## config.mk

```make
export PLATFORM = ihp-sg13g2
export DESIGN_NAME = alu_arbiter_flat
export DESIGN_NICKNAME = d
export VERILOG_FILES = /design/src/rtl/alu_arbiter_if.sv /design/src/rtl/alu_arbiter.sv /design/src/flat_wrapper.sv
export SDC_FILE = /design/constraint.sdc
export NUM_CORES = 1
export LEC_CHECK = 0
export ABC_AREA = 1
export BUFFER_PORTS_ARGS = -buffer_cell sg13g2_buf_2
export CAP_MARGIN = 20
export CORE_AREA = 20 20 177 180
export DETAILED_ROUTE_END_ITERATION = 10
export DIE_AREA = 0 0 197 200
export GPL_TIMING_DRIVEN = 0
export PLACE_DENSITY_LB_ADDON = 0.2
export SETUP_SLACK_MARGIN = 0.02
export SLEW_MARGIN = 20
export SYNTH_ARGS = -nofsm -noshare
export SYNTH_HDL_FRONTEND = slang
export SYNTH_SLANG_ARGS = --single-unit
```

## constraint.sdc

```tcl
create_clock -name clk -period 0.95 [get_ports clk]
set_input_delay 0.0475 -clock clk [delete_from_list [all_inputs] [get_ports clk]]
set_output_delay 0.0475 -clock clk [all_outputs]
set_load 0.01 [all_outputs]
```

## src/rtl/alu_arbiter_if.sv

```systemverilog
// alu_arbiter_if
//   Request/response bundle between the two issue-side requesters and the
//   ALU arbiter. Bit i of every 2-bit vector and slice i of every packed
//   payload belongs to requester i.
//   req_valid/req_ready   : request handshake, one bit per requester
//   req_op/req_cond/req_s : {op1,op0}, {cond1,cond0}, set-flags bits
//   req_a/req_b           : {a1,a0}, {b1,b0} operands
//   resp_valid/resp_ready : response handshake, one bit per requester
//   resp_result/exec/wb   : shared response payload for the granted requester
//   Modports: slave = arbiter side, master = requester side.
interface alu_arbiter_if #(
  parameter int WIDTH = 32
);
  logic [1:0]         req_valid;
  logic [1:0]         req_ready;
  logic [7:0]         req_op;
  logic [7:0]         req_cond;
  logic [1:0]         req_s;
  logic [2*WIDTH-1:0] req_a;
  logic [2*WIDTH-1:0] req_b;
  logic [1:0]         resp_valid;
  logic [1:0]         resp_ready;
  logic [WIDTH-1:0]   resp_result;
  logic               resp_exec;
  logic               resp_wb;

  modport slave (
    input  req_valid, req_op, req_cond, req_s, req_a, req_b, resp_ready,
    output req_ready, resp_valid, resp_result, resp_exec, resp_wb
  );

  modport master (
    output req_valid, req_op, req_cond, req_s, req_a, req_b, resp_ready,
    input  req_ready, resp_valid, resp_result, resp_exec, resp_wb
  );
endinterface

```

## src/rtl/alu_arbiter.sv

```systemverilog
// alu_arbiter
//   Two-port round-robin arbiter/sequencer in front of one shared
//   combinational ALU. Each operation goes IDLE (accept) -> EXEC (ALU is
//   driven, condition checked, result and flags captured) -> RESP (result
//   held until the granted requester takes it). NZCV is the architectural
//   flag register; conditions of an op see all flag updates of earlier ops.
//   Ports:
//     clk, rst_n       : clock, synchronous active-low reset
//     bus              : request/response bundle (alu_arbiter_if.slave)
//     alu_op/a/b       : registered drive to the ALU
//     alu_result/n/z/c/v : ALU result and status
//     flags_nzcv       : architectural flags {N,Z,C,V}
module alu_arbiter #(
  parameter int WIDTH = 32
) (
  input  logic             clk,
  input  logic             rst_n,
  alu_arbiter_if.slave     bus,
  output logic [3:0]       alu_op,
  output logic [WIDTH-1:0] alu_a,
  output logic [WIDTH-1:0] alu_b,
  input  logic [WIDTH-1:0] alu_result,
  input  logic             alu_n,
  input  logic             alu_z,
  input  logic             alu_c,
  input  logic             alu_v,
  output logic [3:0]       flags_nzcv
);

  localparam logic [3:0] OP_SUB = 4'b0010;
  localparam logic [3:0] OP_ADD = 4'b0100;
  localparam logic [3:0] OP_TST = 4'b1000;
  localparam logic [3:0] OP_TEQ = 4'b1001;
  localparam logic [3:0] OP_CMP = 4'b1010;

  typedef enum logic [1:0] {
    ST_IDLE = 2'd0,
    ST_EXEC = 2'd1,
    ST_RESP = 2'd2
  } state_t;

  // ARM condition-code check against the current NZCV value.
  function automatic logic cond_pass(input logic [3:0] cond, input logic [3:0] nzcv);
    logic n, z, c, v, pass;
    n = nzcv[3];
    z = nzcv[2];
    c = nzcv[1];
    v = nzcv[0];
    case (cond)
      4'b0000: pass = z;
      4'b0001: pass = ~z;
      4'b0010: pass = c;
      4'b0011: pass = ~c;
      4'b0100: pass = n;
      4'b0101: pass = ~n;
      4'b0110: pass = v;
      4'b0111: pass = ~v;
      4'b1000: pass = c & ~z;
      4'b1001: pass = ~c | z;
      4'b1010: pass = (n == v);
      4'b1011: pass = (n != v);
      4'b1100: pass = ~z & (n == v);
      4'b1101: pass = z | (n != v);
      4'b1110: pass = 1'b1;
      default: pass = 1'b0;
    endcase
    return pass;
  endfunction

  // Compare-class ops only produce flags, never a write-back.
  function automatic logic is_test_op(input logic [3:0] op);
    return (op == OP_TST) || (op == OP_TEQ) || (op == OP_CMP);
  endfunction

  // N/Z always come from the ALU; C/V only from the arithmetic ops.
  function automatic logic [3:0] flags_next(input logic [3:0] op, input logic [3:0] cur,
                                            input logic n, input logic z,
                                            input logic c, input logic v);
    logic [3:0] nxt;
    if ((op == OP_ADD) || (op == OP_SUB)) begin
      nxt = {n, z, c, v};
    end else begin
      nxt = {n, z, cur[1:0]};
    end
    return nxt;
  endfunction

  state_t           state_q, state_d;
  logic             ptr_q, ptr_d;       // favoured requester on a tie
  logic             gnt_q, gnt_d;       // requester owning the in-flight op
  logic [3:0]       op_q, op_d;
  logic [WIDTH-1:0] a_q, a_d;
  logic [WIDTH-1:0] b_q, b_d;
  logic [3:0]       cond_q, cond_d;
  logic             s_q, s_d;
  logic [3:0]       flags_q, flags_d;
  logic [1:0]       resp_valid_q, resp_valid_d;
  logic [WIDTH-1:0] result_q, result_d;
  logic             exec_q, exec_d;
  logic             wb_q, wb_d;
  logic [1:0]       req_ready_s;
  logic             pick_s;
  logic             pass_s;

  // Arbitration, next-state and datapath next values.
  always_comb begin
    state_d      = state_q;
    ptr_d        = ptr_q;
    gnt_d        = gnt_q;
    op_d         = op_q;
    a_d          = a_q;
    b_d          = b_q;
    cond_d       = cond_q;
    s_d          = s_q;
    flags_d      = flags_q;
    resp_valid_d = resp_valid_q;
    result_d     = result_q;
    exec_d       = exec_q;
    wb_d         = wb_q;
    req_ready_s  = 2'b00;
    pick_s       = 1'b0;
    pass_s       = 1'b0;

    case (state_q)
      ST_IDLE: begin
        if (bus.req_valid == 2'b11) begin
          pick_s = ptr_q;
        end else if (bus.req_valid[1]) begin
          pick_s = 1'b1;
        end else begin
          pick_s = 1'b0;
        end

        if (bus.req_valid != 2'b00) begin
          // Ready goes to the winner alone; it is already holding payload,
          // so the handshake completes at this edge.
          req_ready_s = pick_s ? 2'b10 : 2'b01;
          gnt_d       = pick_s;
          op_d        = pick_s ? bus.req_op[7:4]   : bus.req_op[3:0];
          cond_d      = pick_s ? bus.req_cond[7:4] : bus.req_cond[3:0];
          s_d         = pick_s ? bus.req_s[1]      : bus.req_s[0];
          a_d         = pick_s ? bus.req_a[2*WIDTH-1:WIDTH] : bus.req_a[WIDTH-1:0];
          b_d         = pick_s ? bus.req_b[2*WIDTH-1:WIDTH] : bus.req_b[WIDTH-1:0];
          state_d     = ST_EXEC;
        end else begin
          state_d = ST_IDLE;
        end
      end

      ST_EXEC: begin
        pass_s   = cond_pass(cond_q, flags_q);
        result_d = alu_result;
        exec_d   = pass_s;
        wb_d     = pass_s & ~is_test_op(op_q);
        if (pass_s && (s_q || is_test_op(op_q))) begin
          flags_d = flags_next(op_q, flags_q, alu_n, alu_z, alu_c, alu_v);
        end else begin
          flags_d = flags_q;
        end
        resp_valid_d = gnt_q ? 2'b10 : 2'b01;
        state_d      = ST_RESP;
      end

      ST_RESP: begin
        // Only the owner's resp_ready can close the transaction.
        if (bus.resp_ready[gnt_q]) begin
          resp_valid_d = 2'b00;
          ptr_d        = ~gnt_q;
          state_d      = ST_IDLE;
        end else begin
          state_d = ST_RESP;
        end
      end

      default: begin
        state_d      = ST_IDLE;
        resp_valid_d = 2'b00;
      end
    endcase
  end

  // State and datapath registers, cleared by synchronous reset.
  always_ff @(posedge clk) begin
    if (!rst_n) begin
      state_q      <= ST_IDLE;
      ptr_q        <= 1'b0;
      gnt_q        <= 1'b0;
      op_q         <= 4'd0;
      a_q          <= {WIDTH{1'b0}};
      b_q          <= {WIDTH{1'b0}};
      cond_q       <= 4'd0;
      s_q          <= 1'b0;
      flags_q      <= 4'd0;
      resp_valid_q <= 2'b00;
      result_q     <= {WIDTH{1'b0}};
      exec_q       <= 1'b0;
      wb_q         <= 1'b0;
    end else begin
      state_q      <= state_d;
      ptr_q        <= ptr_d;
      gnt_q        <= gnt_d;
      op_q         <= op_d;
      a_q          <= a_d;
      b_q          <= b_d;
      cond_q       <= cond_d;
      s_q          <= s_d;
      flags_q      <= flags_d;
      resp_valid_q <= resp_valid_d;
      result_q     <= result_d;
      exec_q       <= exec_d;
      wb_q         <= wb_d;
    end
  end

  // Ready is combinational, so it is gated off while reset is asserted.
  assign bus.req_ready   = rst_n ? req_ready_s : 2'b00;
  assign bus.resp_valid  = resp_valid_q;
  assign bus.resp_result = result_q;
  assign bus.resp_exec   = exec_q;
  assign bus.resp_wb     = wb_q;
  assign alu_op          = op_q;
  assign alu_a           = a_q;
  assign alu_b           = b_q;
  assign flags_nzcv      = flags_q;

endmodule

```

## src/flat_wrapper.sv

```systemverilog
// flat-port wrapper written by rule: the top's interface ports become plain ports
module alu_arbiter_flat 
#(
  parameter int WIDTH = 32
)
  (clk, rst_n, alu_op, alu_a, alu_b, alu_result, alu_n, alu_z, alu_c, alu_v, flags_nzcv, bus_req_valid, bus_req_op, bus_req_cond, bus_req_s, bus_req_a, bus_req_b, bus_resp_ready, bus_req_ready, bus_resp_valid, bus_resp_result, bus_resp_exec, bus_resp_wb);
  alu_arbiter_if #(.WIDTH(WIDTH)) bus_i ();
  input  logic clk;
  input  logic rst_n;
  output logic [3:0] alu_op;
  output logic [WIDTH-1:0] alu_a;
  output logic [WIDTH-1:0] alu_b;
  input  logic [WIDTH-1:0] alu_result;
  input  logic alu_n;
  input  logic alu_z;
  input  logic alu_c;
  input  logic alu_v;
  output logic [3:0] flags_nzcv;
  input wire logic [$bits(bus_i.req_valid)-1:0] bus_req_valid;
  input wire logic [$bits(bus_i.req_op)-1:0] bus_req_op;
  input wire logic [$bits(bus_i.req_cond)-1:0] bus_req_cond;
  input wire logic [$bits(bus_i.req_s)-1:0] bus_req_s;
  input wire logic [$bits(bus_i.req_a)-1:0] bus_req_a;
  input wire logic [$bits(bus_i.req_b)-1:0] bus_req_b;
  input wire logic [$bits(bus_i.resp_ready)-1:0] bus_resp_ready;
  output wire logic [$bits(bus_i.req_ready)-1:0] bus_req_ready;
  output wire logic [$bits(bus_i.resp_valid)-1:0] bus_resp_valid;
  output wire logic [$bits(bus_i.resp_result)-1:0] bus_resp_result;
  output wire logic [$bits(bus_i.resp_exec)-1:0] bus_resp_exec;
  output wire logic [$bits(bus_i.resp_wb)-1:0] bus_resp_wb;
  assign bus_i.req_valid = bus_req_valid;
  assign bus_i.req_op = bus_req_op;
  assign bus_i.req_cond = bus_req_cond;
  assign bus_i.req_s = bus_req_s;
  assign bus_i.req_a = bus_req_a;
  assign bus_i.req_b = bus_req_b;
  assign bus_i.resp_ready = bus_resp_ready;
  assign bus_req_ready = bus_i.req_ready;
  assign bus_resp_valid = bus_i.resp_valid;
  assign bus_resp_result = bus_i.resp_result;
  assign bus_resp_exec = bus_i.resp_exec;
  assign bus_resp_wb = bus_i.resp_wb;
  alu_arbiter #(.WIDTH(WIDTH)) u_core (.clk(clk), .rst_n(rst_n), .bus(bus_i), .alu_op(alu_op), .alu_a(alu_a), .alu_b(alu_b), .alu_result(alu_result), .alu_n(alu_n), .alu_z(alu_z), .alu_c(alu_c), .alu_v(alu_v), .flags_nzcv(flags_nzcv));
endmodule
```

==> impl_metrics.ini, run 1 <==
[route]
wl_metal2_mm = 26.4
via_per_inst = 6.24
routedWlPerCell_um = 37.7
via_count = 8895
metal3WireLength_mm = 20.4
antenna_left = 0
drcViolationCount = 0
wl_mm = 53.8
drtIter0Drc = 1042
drt-pass1-iter-count = 5
wl_metal4_mm = 6.98

[sta]
slew_headroom_pct = 87.9
setup_violations = 118
whs_ns = 0.0534
hold_viol_final = 0
fin_crit_sh_pct = 150
drv_slew = 0
fmax_mhz = 703
drv_fanout = 1
fin_worst_skew_ns = 0.0174
period_needed_ns = 1.42
rsz0062_at_grt = yes
setup_ws_ns = -0.473
max_slew.worst_pin.slew_ns = 0.305

[place]
post-place-cells = 1119
place.port_buffers = 297
gp_congestion = 0.602
hpwl_mm = 25.5

[global_routing]
grt_first_pass_wirelength_mm = 65.5
antenna_found_initial = 0
grt_max_degree = 17
overflow = 0
grt_pass1_vias = 8050
track_usage_pct = 15.1

[clock_network]
worstSkewPairLatency_ns = 0.38
cts_buffers = 49
cts_max_level = 5
cts.reportedPaths.clkPinSlew_ns = 0.03
cts_tree = done
cts-root-buf = buf_8
clockBufferDepth = 3
clock_sinks = 117

[synth]
synth-seq-cells = 117
synthCells = 654
avgSynthCellArea_um2 = 16.2
synth_warnings = 1
ys.flop_type = dfrbpq_1
synth.top_cell.area_share_pct = 54.2
yosys-top-cells-count = 117 x dfrbpq_1, 112 x inv_1, 111 x a21oi_1
synth_most_common_cell = dfrbpq_1
seq_area_frac_synth_pct = 54.2
synth_top_area_cell = dfrbpq_1
synth_cell_types = 26
yosys-top-cells-area = dfrbpq_1 54%, a221oi_1 10%, a21oi_1 9.5%, nand2_1 6.0%, inv_1 5.8%
synth.cell_area_mm2 = 0.0106

[setup_path]
cp_common_cell = buf_8
cpMaxStageDelayCell = a221oi_1
crit_family = buffers and inverters
end_kind = flop
cp_num_buf_inv = 7
path_cells = o21ai_1 -> buf_2 -> buf_2 -> buf_8 -> buf_16 -> buf_16 -> buf_8 -> buf_8 -> nand2_1 -> a221oi_1
worstSetupPathType = reg2reg
cp.required_ns = 1.14
crit_path_start_kind = flop
cp.arrival_ns = 1.62
slowest_delay_ns = 0.25
path_max_fanout = 8

[floorplan]
dieWidth_um = 197
initial_core_util_pct = 43.6
taps = 0
ioPinCount = 298
fp.dieArea_mm2 = 0.0394
die_y_um = 200
coreArea_mm2 = 0.0243
rows = 41

[hold_path]
holdCritPathClass = in2reg

[layout]
fin_cells = 1426
fin_nets = 1604
layout-drive-gt1-share_pct = 40.3
num-fill-cells = 481
area_growth_pct = 111
n_antenna_cell = 0

[job]
maxCapViolations = 0

[power]
power.density_mw_per_mm2 = 857
p_leak_nw = 461
power_mw = 19.2
ir_drop_uv = 16100

[status]
violations = fanout limit, setup timing
status = complete, but fails checks
layer usage:
layer | vias up | global-route usage (%) | part of all wire [%]
Metal5 | - | 0 | 0.074
Metal2 | 4352 | 40.7 | 49
Metal4 | 9 | 2.45 | 13
Metal3 | 776 | 20.2 | 38
Metal1 | 3758 | - | -
cell type report:
cell class | instances | area [µm²] | area share, %
plain buffers | 47 | 1060 | 4.75
clock buffers | 50 | 1510 | 6.76
clock inverters | 11 | 59.9 | 0.268
inverters | 119 | 677 | 3.03
multi-input cells | 363 | 3980 | 17.8
flip-flops and latches | 117 | 5740 | 25.7
tie cells | 117 | 849 | 3.80
repair buffers | 602 | 8480 | 37.9
cell families (layout without fill, tap and decap cells):
logic type,Yosys count,after routing,synth area share [%]
AOI/OAI and AO/OA,223,223,23.0
xor gates and xnor gates,2,2,0.274
buffers and inverters,173,829,11.7
DFF,117,117,54.2
other,1,117,0.0686
and+or+nand+nor,138,138,10.8
cell usage in the layout, fill, tap and decap left out:
cell           count
dlygate4sd3_1    185
o21ai_1           36
buf_8             86
buf_1             55
a22oi_1            1
buf_4              2
buf_16            61
nand3_1           13
a21oi_2           57
xor2_1             1
nand4_1            2
nor2_1             3
dfrbpq_1         111
nor3_1             2
a21oi_1           56
nand2_1           72
tiehi            117
dfrbpq_2           6
inv_4              3
inv_1            120
nor3_2             3
inv_2              7
buf_2            310
a221oi_1          73
nor2_2             6
nand2b_1           3
xnor2_1            1
nand2_2           32
nor2b_2            2
where the power goes:
group          total, mW  internal, mW  switching (mW)
Sequential          7.60          7.35           0.252
Combinational       4.29          2.40            1.89
Clock               7.28          5.03            2.24
Total               19.2          14.8            4.38
registers in the layout, summed over array words and instances (netlist names):
name and count:
u_core.flags_nzcv 4, u_core.alu_a 32, u_core.bus.resp_result 32, u_core.gnt_q 1, u_core.bus.resp_wb 1, u_core.bus.resp_exec 1
u_core.ptr_q 1, u_core.bus.resp_valid 2, u_core.state_q 2, u_core.alu_b 32, u_core.alu_op 4, u_core.s_q 1
u_core.cond_q 4
worst paths after layout:
kind	start	slack (ns)	endpoint	cells past startpoint
worst max-delay path	u_core.ptr_q$_SDFFE_PN0P_	-0.47	u_core.alu_a[20]$_SDFFE_PN0P_	10
worst min-delay path	rst_n	0.05	u_core.bus.resp_exec$_SDFFE_PN0P_	4
worst max register to register	u_core.ptr_q$_SDFFE_PN0P_	-0.47	u_core.alu_a[20]$_SDFFE_PN0P_	10
worst min register to register	u_core.alu_b[17]$_SDFFE_PN0P_	0.30	u_core.alu_b[17]$_SDFFE_PN0P_	2
worst reg2reg max path, stage delays in order, from the launching register on:
cell      delay, ns
dfrbpq_1       0.19
o21ai_1        0.13
buf_2          0.13
buf_2          0.09
buf_8          0.08
buf_16         0.07
buf_16         0.08
buf_8          0.08
buf_8          0.08
nand2_1        0.08
a221oi_1       0.25
repair_timing:
action | in CTS | in global routing
hold buffers | 185 | 0
setup buffers | 46 | 26
pin swaps | 45 | 51
endpoints found under the hold margin | 112 | 0
setup endpoints to repair | 115 | 114
resized for setup | 260 | 85
metrics by stage:
step / instance area, µm² / TNS, ns / setup slack (ns) / utilization, %
3_5_place_dp: 14500 / -38.84 / -0.560 / 59.8
3_3_place_gp: 14100 / -8.62 / -0.140 / 58.2
4_1_cts: 21600 / -16.87 / -0.353 / 88.9
2_1_floorplan: 11400 / -0.0383 / -0.0179 / -
5_1_grt: 22400 / -38.47 / -0.576 / 92.2
6_report: 22400 / -30.52 / -0.473 / 92.2
No activity file was read; power rests on OpenSTA's default activity.
==> run 2: changes to the inputs <==
--- a/config.mk
+++ b/config.mk
@@ -5,14 +5,13 @@
 export SDC_FILE = /design/constraint.sdc
 export NUM_CORES = 1
 export LEC_CHECK = 0
-export ABC_AREA = 1
 export BUFFER_PORTS_ARGS = -buffer_cell sg13g2_buf_2
 export CAP_MARGIN = 20
 export CORE_AREA = 20 20 177 180
 export DETAILED_ROUTE_END_ITERATION = 10
 export DIE_AREA = 0 0 197 200
 export GPL_TIMING_DRIVEN = 0
-export PLACE_DENSITY_LB_ADDON = 0.2
+export PLACE_DENSITY = 0.8
 export SETUP_SLACK_MARGIN = 0.02
 export SLEW_MARGIN = 20
 export SYNTH_ARGS = -nofsm -noshare
==> impl_metrics.ini, run 2 <==
[floorplan]
coreArea_mm2 = 0.0243
rows = 41
fp.dieArea_mm2 = 0.0394
dieWidth_um = 197
ioPinCount = 298
taps = 0
initial_core_util_pct = 43.9
die_y_um = 200

[clock_network]
worstSkewPairLatency_ns = 0.38
cts-root-buf = buf_8
cts.reportedPaths.clkPinSlew_ns = 0.03
cts_buffers = 49
clockBufferDepth = 3
cts_max_level = 5
clock_sinks = 117
cts_tree = done

[place]
hpwl_mm = 27.7
place.port_buffers = 296
gp_congestion = 0.603
post-place-ws_ns = -0.541

[status]
status = complete, but fails checks
violations = fanout limit, setup timing

[sta]
rsz0062_at_grt = yes
setup_violations = 118
fmax_mhz = 680
fin_worst_skew_ns = 0.0185
setup_ws_ns = -0.520
hold_viol_final = 0
fin_crit_sh_pct = 155
max_slew.worst_pin.slew_ns = 0.281
drv_fanout = 1
drv_slew = 0
slew_headroom_pct = 88.8
period_needed_ns = 1.47

[layout]
post-route-util_pct = 92.5
layout-drive-gt1-share_pct = 40.9
fin_nets = 1656
area_growth_pct = 111
final_cell_mix = 317 x buf_2, 185 x dlygate4sd3_1, 121 x nand2_1
n_antenna_cell = 0
final_common_cell = buf_2

[synth]
synth_top_area_cell = dfrbpq_1
seq_area_frac_synth_pct = 53.8
synth.cell_area_mm2 = 0.0107
yosys-top-cells-area = dfrbpq_1 54%, nand2_1 14%, o21ai_1 6.9%, nand3_1 6.4%, nor2_1 5.6%
ys.flop_type = dfrbpq_1
synth-seq-cells = 117
synth_most_common_cell = nand2_1
synth_cell_types = 25
yosys-top-cells-count = 212 x nand2_1, 117 x dfrbpq_1, 82 x nor2_1
synth.top_cell.area_share_pct = 53.8
synth_warnings = 1
avgSynthCellArea_um2 = 15.0
synthCells = 712

[global_routing]
metal4_usage_pct = 6.35
antenna_found_initial = 0
grt_max_degree = 17
metal2_usage_pct = 45.4
metal3_usage_pct = 19.9
busiest_layer = Metal2
grt_pass1_vias = 8596
overflow = 0
track_usage_pct = 16.9
grt_first_pass_wirelength_mm = 71.8

[power]
power_mw = 19.1
power.density_mw_per_mm2 = 851
ir_drop_uv = 14200
p_leak_nw = 446

[hold_path]
holdCritPathClass = in2reg

[setup_path]
path_max_fanout = 4
cp.arrival_ns = 1.71
crit_path_start_kind = flop
worstSetupPathType = reg2reg
cp.required_ns = 1.19
end_kind = flop
r2r_slack_ns = -0.52

[route]
via_per_inst = 6.65
drcViolationCount = 0
antenna_left = 0
wl_mm = 61.8
drt-pass1-iter-count = 5
drtIter0Drc = 1176
routedWlPerCell_um = 41.8
via_count = 9815

[job]
maxCapViolations = 0
==> run 2: changes by cell type in the layout (fill, tap and decap cells not counted), sizes merged, moves of 12 or more <==
cell,previous run,this run
nand2,104,213
o21ai,36,81
nand3,13,75
nor2,9,82
a21oi,113,39
and2,0,12
inv,130,17
a221oi,73,1
==> run 2: cells by family after synthesis <==
| family | synth area share, % |
|---|---|
| AO/OA/AOI/OAI | 10.6 |
| XOR/XNOR | 0.545 |
| buffers and inverters | 4.60 |
| flip-flops | 53.8 |
| multiplexers | 1.04 |
| other | 0.0681 |
| AND/OR/NAND/NOR | 29.4 |
==> run 2: area by class of cell <==
| cell class | instances | area (µm²) |
|---|---|---|
| repair buffers | 594 | 8160 |
| flip-flops and latches | 117 | 5750 |
| multi-input cells | 533 | 4990 |
| fillers | 486 | 1810 |
| clock buffers | 49 | 1500 |
| plain buffers | 50 | 1090 |
| tie cells | 117 | 849 |
| clock inverters | 11 | 59.9 |
| inverters | 6 | 34.5 |
==> run 2: worst max-delay path: stages, from the launching register on <==
cell,delay (ns)
dfrbpq_2,0.24
mux4_1,0.26
xnor2_1,0.11
o21ai_1,0.18
o21ai_1,0.29
mux2_1,0.25
==> run 2: power by group <==
group / internal, mW / switching (mW) / total, mW
logic: 2.18 / 1.95 / 4.13
clock network: 5.03 / 2.38 / 7.41
registers: 7.29 / 0.265 / 7.55
total: 14.5 / 4.60 / 19.1
==> run 2: worst paths after layout <==
path	end	start	cells past startpoint
worst max-delay path	u_core.flags_nzcv[0]$_SDFFE_PN0P_	u_core.cond_q[1]$_SDFFE_PN0P_	5
worst min-delay path	u_core.alu_a[18]$_SDFFE_PN0P_	bus_req_a[50]	5
worst max register to register	u_core.flags_nzcv[0]$_SDFFE_PN0P_	u_core.cond_q[1]$_SDFFE_PN0P_	5
worst min register to register	u_core.bus.resp_result[30]$_SDFFE_PN0P_	u_core.bus.resp_result[30]$_SDFFE_PN0P_	2
==> run 2: timing repair <==
| action | CTS | global route |
|---|---|---|
| hold buffers | 185 | 0 |
| pin swaps | 55 | 96 |
| endpoints found under the hold margin | 110 | 0 |
| setup buffers | 37 | 38 |
| gates resized for setup | 222 | 208 |
| setup endpoints to repair | 117 | 114 |
==> run 2: metrics by stage <==
step,instances,hold WS (ns),area [µm²],setup TNS [ns]
floorplan,828,0.153,11500,-0.671
global placement,1124,0.217,14200,-18.10
detailed placement,1177,0.221,14600,-41.47
CTS,1454,0.00165,20800,-14.55
global route,1477,0.0345,22400,-32.96
finish,1477,0.0383,22400,-27.41
==> run 2: layer usage <==
metal	routed length, µm	up-vias
Metal1	-	3854
Metal5	122	-
Metal4	12700	24
Metal2	28400	4722
Metal3	20600	1215
==> run 3: changes to the inputs <==
--- a/config.mk
+++ b/config.mk
@@ -5,13 +5,14 @@
 export SDC_FILE = /design/constraint.sdc
 export NUM_CORES = 1
 export LEC_CHECK = 0
+export ABC_AREA = 1
 export BUFFER_PORTS_ARGS = -buffer_cell sg13g2_buf_2
 export CAP_MARGIN = 20
 export CORE_AREA = 20 20 177 180
 export DETAILED_ROUTE_END_ITERATION = 10
 export DIE_AREA = 0 0 197 200
 export GPL_TIMING_DRIVEN = 0
-export PLACE_DENSITY = 0.8
+export PLACE_DENSITY = 0.79
 export SETUP_SLACK_MARGIN = 0.02
 export SLEW_MARGIN = 20
 export SYNTH_ARGS = -nofsm -noshare
==> impl_metrics.ini, run 3 (same netlist as run 1, synthesis figures left out) <==
[status]
status = complete, but fails checks
violations = fanout limit, setup timing

[power]
power_switching_mw = 4.60
p_leak_nw = 463
ir_drop_uv = 14500
p_int_mw = 14.7
power_mw = 19.3
power_frac_seq_pct = 39.5
combPwrFrac_pct = 22.1
p_sw_share_pct = 23.9
power.share.clock_pct = 38.4
power.density_mw_per_mm2 = 859

[layout]
num-fill-cells = 436
fin_area_mm2 = 0.0225
final_common_cell = buf_2
fin_nets = 1598
area_growth_pct = 112
n_antenna_cell = 0
final_cell_mix = 304 x buf_2, 184 x dlygate4sd3_1, 120 x inv_1
post-route-util_pct = 92.6
layout-drive-gt1-share_pct = 42.1

[sta]
rsz0062_at_grt = yes
slew_headroom_pct = 86.4
drv_fanout = 1
fmax_mhz = 711
drv_slew = 0
max_slew.worst_pin.slew_ns = 0.342
period_needed_ns = 1.41
fin_crit_sh_pct = 148
fin_worst_skew_ns = 0.0133
setup_ws_ns = -0.457
hold_viol_final = 0
setup_violations = 116
whs_ns = 0.0948

[route]
drtIter0Drc = 1312
drt-pass1-iter-count = 5
via_per_inst = 6.72
wl_mm = 59.9
drcViolationCount = 0
routedWlPerCell_um = 42.2
antenna_left = 0
via_count = 9542

[hold_path]
holdCritPathClass = in2reg

[place]
place_area_mm2 = 0.0145
hpwl_mm = 26.7
place.port_buffers = 297
gp_congestion = 0.626

[setup_path]
end_kind = flop
cp.arrival_ns = 1.58
cp.required_ns = 1.13
path_max_fanout = 8
worstSetupPathType = reg2reg
crit_path_start_kind = flop

[global_routing]
overflow = 0
grt_pass1_vias = 8181
grt_max_degree = 17
grt_first_pass_wirelength_mm = 69.9
antenna_found_initial = 0
track_usage_pct = 16.3

[floorplan]
coreArea_mm2 = 0.0243
die_y_um = 200
initial_core_util_pct = 43.6
dieWidth_um = 197
fp.dieArea_mm2 = 0.0394
ioPinCount = 298
rows = 41
taps = 0

[clock_network]
clockBufferDepth = 3
cts_max_level = 5
cts_buffers = 49
clock_sinks = 117
worstSkewPairLatency_ns = 0.38
cts.reportedPaths.clkPinSlew_ns = 0.03
cts_tree = done
cts-root-buf = buf_8

[job]
maxCapViolations = 0
==> run 3: cell type report <==
cell class,instances,area [µm²],share of cell area [%]
sequential,117,5750,25.6
timing repair buffer,592,8280,36.9
buffer,51,1340,5.96
multi-input combinational,363,4000,17.8
clock inverter,11,59.9,0.267
clock buffer,49,1500,6.70
tie,117,849,3.78
inverter,119,677,3.01
==> run 3: worst paths after layout <==
check,start,slack [ns],to,cells after the start
worst max-delay path,u_core.ptr_q$_SDFFE_PN0P_,-0.46,u_core.alu_b[4]$_SDFFE_PN0P_,10
worst min-delay path,rst_n,0.09,u_core.alu_a[18]$_SDFFE_PN0P_,4
worst max register to register,u_core.ptr_q$_SDFFE_PN0P_,-0.46,u_core.alu_b[4]$_SDFFE_PN0P_,10
worst min register to register,u_core.alu_b[9]$_SDFFE_PN0P_,0.31,u_core.alu_b[9]$_SDFFE_PN0P_,2
==> run 3: per-layer routing <==
layer,vias to the layer above,routed length (µm),GRT usage (%)
Metal1,3744,-,-
Metal2,4633,28500,45.4
Metal3,1124,20000,19.5
Metal4,41,11200,4.29
Metal5,-,169,0
==> run 3: power groups by stage <==
stage | sequential [mW] | combinational, mW | clock [mW]
floorplan | 7.65 | 0.920 | 0
global placement | 7.56 | 1.92 | 0
detailed placement | 7.58 | 2.06 | 0
CTS | 7.54 | 3.18 | 7.08
global route | 7.64 | 4.41 | 7.56
finish | 7.62 | 4.26 | 7.40
==> run 3: per-stage QoR <==
stage	std cells	TNS [ns]	worst slack, ns
after floorplan	770	-0.0383	-0.0179
after global placement	1067	-4.87	-0.108
after detailed placement	1119	-38.54	-0.546
after CTS	1389	-15.41	-0.342
after global routing	1419	-37.70	-0.505
final	1419	-33.12	-0.457
==> run 3: worst max-delay path, cell delays in order, from the launching register on <==
cell	delay, ns
dfrbpq_2	0.19
o21ai_1	0.11
buf_2	0.13
buf_2	0.10
buf_8	0.08
buf_16	0.07
buf_16	0.09
buf_16	0.08
buf_16	0.07
nand2_2	0.05
a221oi_1	0.26
==> run 3: what timing repair did <==
action / CTS / global route
hold buffers: 184 / 0
setup endpoints to repair: 116 / 119
hold endpoints to repair: 110 / 0
gates resized for setup: 175 / 192
setup buffers: 36 / 34
pin swaps: 26 / 85
cloned: 0 / 0
